===== src/rtl/cc_pkg.sv =====
// Shared definitions for the CipherCore stream cipher path.
package cc_pkg;

  localparam logic [15:0] CC_LFSR_POLY = 16'hB400;
  localparam logic [15:0] CC_ZERO_SEED = 16'hACE1;

  typedef enum logic {
    UNKEYED = 1'b0,
    RUN     = 1'b1
  } cc_cipher_state_t;

  // Advance a right-shifting Galois LFSR by eight steps: one step per keystream bit.
  function automatic logic [15:0] lfsr_step8(input logic [15:0] state,
                                             input logic [15:0] poly);
    logic [15:0] s;
    s = state;
    for (int i = 0; i < 8; i++) begin
      s = s[0] ? ((s >> 1) ^ poly) : (s >> 1);
    end
    return s;
  endfunction

endpackage


===== src/rtl/cc_byte_fifo.sv =====
// Small byte FIFO with flush; head is presented from the storage registers.
module cc_byte_fifo #(
  parameter int DEPTH = 2,
  localparam int AW = (DEPTH > 1) ? $clog2(DEPTH) : 1,
  localparam int CW = $clog2(DEPTH + 1)
) (
  input  logic          clk,
  input  logic          rst,
  input  logic          flush,
  input  logic          push,
  input  logic          pop,
  input  logic [7:0]    din,
  output logic [7:0]    dout,
  output logic          full,
  output logic          empty,
  output logic [CW-1:0] count
);

  logic [7:0]    mem_q [DEPTH];
  logic [AW-1:0] wr_ptr_q;
  logic [AW-1:0] rd_ptr_q;
  logic [CW-1:0] count_q;
  logic          do_push;
  logic          do_pop;

  assign full  = (count_q == CW'(DEPTH));
  assign empty = (count_q == '0);
  assign count = count_q;
  // A push into a full buffer is only legal when the head leaves in the same cycle.
  assign do_pop  = pop & ~empty & ~flush;
  assign do_push = push & (~full | do_pop) & ~flush;
  // Drive zero when empty so the output is clean after reset or flush.
  assign dout = empty ? 8'h00 : mem_q[rd_ptr_q];

  // Storage array: written on accepted push only, no reset needed.
  always_ff @(posedge clk) begin
    if (do_push) mem_q[wr_ptr_q] <= din;
  end

  // Pointers and occupancy; pointers wrap naturally for power-of-two depth.
  always_ff @(posedge clk) begin
    if (rst || flush) begin
      wr_ptr_q <= '0;
      rd_ptr_q <= '0;
      count_q  <= '0;
    end else begin
      if (do_push) wr_ptr_q <= wr_ptr_q + 1'b1;
      if (do_pop)  rd_ptr_q <= rd_ptr_q + 1'b1;
      case ({do_push, do_pop})
        2'b10:   count_q <= count_q + 1'b1;
        2'b01:   count_q <= count_q - 1'b1;
        default: count_q <= count_q;
      endcase
    end
  end

endmodule


===== src/rtl/cc_stream_cipher.sv =====
// LFSR-keyed XOR stream cipher between the UART receiver and a valid/ready consumer.
module cc_stream_cipher
  import cc_pkg::*;
#(
  parameter logic [15:0] LFSR_POLY  = CC_LFSR_POLY,
  parameter logic [15:0] ZERO_SEED  = CC_ZERO_SEED,
  parameter int          FIFO_DEPTH = 2,
  parameter int          CNT_W      = 16
) (
  input  logic             clk,
  input  logic             rst,
  input  logic             key_load,
  input  logic [15:0]      key,
  input  logic [7:0]       in_data,
  input  logic             in_valid,
  output logic [7:0]       out_data,
  output logic             out_valid,
  input  logic             out_ready,
  output logic             keyed,
  output logic             overflow,
  output logic [CNT_W-1:0] byte_count
);

  localparam int FCW = $clog2(FIFO_DEPTH + 1);

  cc_cipher_state_t state_q, state_d;
  logic [15:0]      lfsr_q, lfsr_d;
  logic [CNT_W-1:0] cnt_q, cnt_d;
  logic             ovf_q, ovf_d;

  logic             fifo_full;
  logic             fifo_empty;
  logic [FCW-1:0]   fifo_count;
  logic             pop;
  logic             push_req;
  logic             push_ok;
  logic [7:0]       cipher;

  // A key load flushes the buffer, so any same-cycle pop or push is void.
  assign pop      = ~fifo_empty & out_ready & ~key_load;
  assign push_req = (state_q == RUN) & in_valid & ~key_load;
  assign push_ok  = push_req & (~fifo_full | pop);
  assign cipher   = in_data ^ lfsr_q[7:0];

  assign out_valid  = (fifo_count != '0);
  assign keyed      = (state_q == RUN);
  assign overflow   = ovf_q;
  assign byte_count = cnt_q;

  cc_byte_fifo #(.DEPTH(FIFO_DEPTH)) u_fifo (
    .clk   (clk),
    .rst   (rst),
    .flush (key_load),
    .push  (push_ok),
    .pop   (pop),
    .din   (cipher),
    .dout  (out_data),
    .full  (fifo_full),
    .empty (fifo_empty),
    .count (fifo_count)
  );

  // Next-state: keying, keystream advance on accepted bytes, drop detection.
  always_comb begin
    state_d = state_q;
    lfsr_d  = lfsr_q;
    cnt_d   = cnt_q;
    ovf_d   = ovf_q;
    if (key_load) begin
      state_d = RUN;
      lfsr_d  = (key == 16'h0000) ? ZERO_SEED : key;
      cnt_d   = '0;
      ovf_d   = 1'b0;
    end else if (push_req) begin
      if (push_ok) begin
        lfsr_d = lfsr_step8(lfsr_q, LFSR_POLY);
        cnt_d  = cnt_q + 1'b1;
      end else begin
        ovf_d = 1'b1;
      end
    end
  end

  // State registers with synchronous reset.
  always_ff @(posedge clk) begin
    if (rst) begin
      state_q <= UNKEYED;
      lfsr_q  <= ZERO_SEED;
      cnt_q   <= '0;
      ovf_q   <= 1'b0;
    end else begin
      state_q <= state_d;
      lfsr_q  <= lfsr_d;
      cnt_q   <= cnt_d;
      ovf_q   <= ovf_d;
    end
  end

endmodule


===== config.mk =====
export PLATFORM = asap7
export DESIGN_NAME = cc_stream_cipher
export DESIGN_NICKNAME = d
export VERILOG_FILES = /design/src/rtl/cc_pkg.sv /design/src/rtl/cc_byte_fifo.sv /design/src/rtl/cc_stream_cipher.sv
export SDC_FILE = /design/constraint.sdc
export NUM_CORES = 1
export LEC_CHECK = 0
export BUFFER_PORTS_ARGS = -buffer_cell BUFx3_ASAP7_75t_R
export CORE_MARGIN = 1
export CORE_UTILIZATION = 61
export CORNER = WC
export DETAILED_ROUTE_END_ITERATION = 12
export HOLD_SLACK_MARGIN = 5.0
export PLACE_DENSITY = 0.87
export SLEW_MARGIN = 20
export SYNTH_ARGS = -nofsm -noshare
export SYNTH_HDL_FRONTEND = slang
export SYNTH_SLANG_ARGS = --single-unit

===== constraint.sdc =====
# times in ps, capacitances in fF
create_clock -name clk -period 660 [get_ports clk]
set_clock_uncertainty 5 [all_clocks]
set_input_delay 132 -clock clk [delete_from_list [all_inputs] [get_ports clk]]
set_output_delay 132 -clock clk [all_outputs]
set_load 5 [all_outputs]

==> results.cfg <==
[clock_tree]
cts_buffers = 5
cts_hold_buf = 0
cts_setup_buffers = 0
clk_latency_ps = 90
cts_resized = 0
clk_pin_slew_ps = 73
clockBufferDepth = 2
cts-htree-levels = 2
cts.sinks = 55
cts_root_buffer = BUFx2
cts_tree = built

[logic_synthesis]
synth_comb_area_leader = simple AND/OR/NAND/NOR gates
ys_ff_latch = 55
synthTopCellsByCount = DFFHQNx1 (55), INVx1 (41), BUFx2 (33)
ys_types = 29
yosys.area_share.simple_pct = 22.0
ys_warn_count = 1
netlist_instances = 344
synth_compound_area_share_pct = 20.6
post_synth.cell_area_avg_sq_um = 0.128
yosysTopAreaCellShare_pct = 36.6
synth_ff_type = DFFHQNx1
netlist_top_cells_area = DFFHQNx1 (37%), XNOR2x2 (8.8%), OA21x2 (6.5%), NAND2x1 (5.6%), BUFx2 (5.5%)
synth_xor_area_share_pct = 11.0
yosysMostFrequentCell = DFFHQNx1
synth_largest_area_cell = DFFHQNx1
synth_nets = 373
synthesis.area_sq_um = 43.9
ys_async_sr_fraction_pct = 0
yosys.area_share.adder_pct = 0
yosysSeqAreaShare_pct = 36.6

[finish]
layout.nets = 401
insertedDiodeCount = 0
area_growth_syn_to_layout_pct = 10.8
drive_gt1_share_pct = 42.1
fin_area_sq_um = 48.6
nFillCells = 389
register_area_sq_um = 16.0
multi_input_area_sq_um = 23.5

[die]
pin_count = 56
num_rows = 31
die_x_microns = 10.5
core-area_sq_um = 70.5
fp.dieArea_sq_um = 110
initial_core_util_pct = 62.2
die_y_microns = 10.5

[worst_setup_path]
end_kind = output pin
cp.required_ps = 523
crit_type = flop to output pin
path_max_fanout = 11
reg2reg_depth = 5
reg2reg_slack_ps = 173
cp.arrival_ps = 399
crit_path_start_kind = flop

[timing]
finalSetupViolCount = 0
slew_headroom_pct = 30.5
hold_viol = 0
hold_ws_ps = 66.4
slew_violations = 0
fin_crit_ps = 536
fmax_mhz = 1860
fin_crit_sh_pct = 81.3
tightestPinTransition_ps = 222
fin_ws_ps = 124
fin_setup_tns_ps = 0
rsz0062_at_grt = false

[grt]
grt_pass1_wl_microns = 1260
grt_pass1_vias = 2792
track_usage_pct = 8.68
grt_max_degree = 23
gr-total-overflow = 0

[power]
power.density_nw_per_um2 = 3320
clockPowerShare_pct = 21.5
total_power_mw = 0.161
seq_power_share_pct = 56.8
sw_frac_of_total_pct = 26.7
p_leak_nw = 627
vdd_drop_max_uv = 1090
power.switching_mw = 0.0430
power_frac_comb_pct = 21.7
internal-power_mw = 0.118

[placed_design]
placed_area_sq_um = 47.9
gp_congestion = 0.518
port_buffers = 55
dpl.hpwl_microns = 589
pre_cts_slack_ps = 156

[worst_hold_path]
worstHoldPathCells = 3
hp-class = input pin to flop

[detailed_routing]
detail_route.vias_per_cell = 6.85
drc = 0
dr_total_vias = 2979
antenna_left = 0
dr.first_iter.drc_count = 88
wl_per_cell_microns = 1.74
dr.pass1.iters = 3
routed_wl_microns = 756

[run]
drv_cap = 0

[outcome]
outcome = finished clean
## flip-flops by register name, summed over array words and instances, names as in the netlist, named ones only
| name | flops |
|---|---|
| byte_count | 16 |
| lfsr_q | 16 |
| u_fifo.mem_q | 16 |
| u_fifo.count | 2 |
| keyed | 1 |
| overflow | 1 |
| u_fifo.rd_ptr_q | 1 |
| u_fifo.wr_ptr_q | 1 |
## metrics by stage
stage / util (%) / instances
final: 68.9 / 435
after floorplan: - / 344
after CTS: 68.9 / 435
after global routing: 68.9 / 435
after global placement: 68.0 / 427
after detailed placement: 68.0 / 427
## layer usage
layer	global-route usage, %	wire length, microns	up-vias	share of wire [%]
M7	0	0	-	0
M6	0	0	0	0
M5	2.72	29	0	3.8
M4	2.61	67	37	8.9
M3	17.4	367	170	49
M2	19.6	292	1572	39
M1	-	-	1200	-
## critical path, stage by stage, from the launching register on
cell,delay (ps)
DFFHQNx1,132
NAND2x1,83
OA211x2,59
BUFx3,37
## worst paths after layout
kind,from,endpoint
max,u_fifo.count[0],out_data[5]
min reg2reg,u_fifo.mem_q[1][7],u_fifo.mem_q[1][7]
max reg2reg,byte_count[0],byte_count[15]
min,key[6],lfsr_q[6]
## cells in the final DEF, fill, tap and decap left out, types with 2 or more instances in the layout
cell type  synthesis  layout
AOI21x1            8       8
AO32x1             8       8
OR2x2              6       6
DFFHQNx1          55      55
XNOR2x2           24      24
OA211x2           15      15
NAND2x1           28      28
BUFx3              0      55
XOR2x2             6       6
OAI22x1            2       2
INVx1             41      41
AND3x1            14      14
BUFx2             33       6
OR5x1              3       3
OR4x2              3       3
OR4x1              8       8
AO21x1             2       2
AND2x2             8       8
NOR2x1            12      12
OAI21x1           11      11
OR3x1             19      19
OA21x2            28      28
AO221x1            3       3
## cells by family after synthesis
logic type             Yosys count
AND/OR/NAND/NOR                105
AO/OA/AOI/OAI                   79
buffers and inverters           75
flip-flops                      55
XOR/XNOR                        30
## cell type report
cell class / count / area share [%]
tap: 62 / 3.72
clock inverter: 1 / 0.210
multi-input combinational: 214 / 48.3
sequential: 55 / 33.0
timing repair buffer: 55 / 9.90
clock buffer: 7 / 1.14
inverter: 41 / 3.69
## power groups by stage
stage                     sequential [mW]  combinational, mW  clock, mW
after floorplan                    0.0939             0.0298          0
after global placement             0.0948             0.0344          0
after detailed placement           0.0947             0.0348          0
after CTS                          0.0916             0.0350     0.0348
after global routing               0.0921             0.0366     0.0370
final                              0.0915             0.0350     0.0346
(Power assumes the default switching activity.)
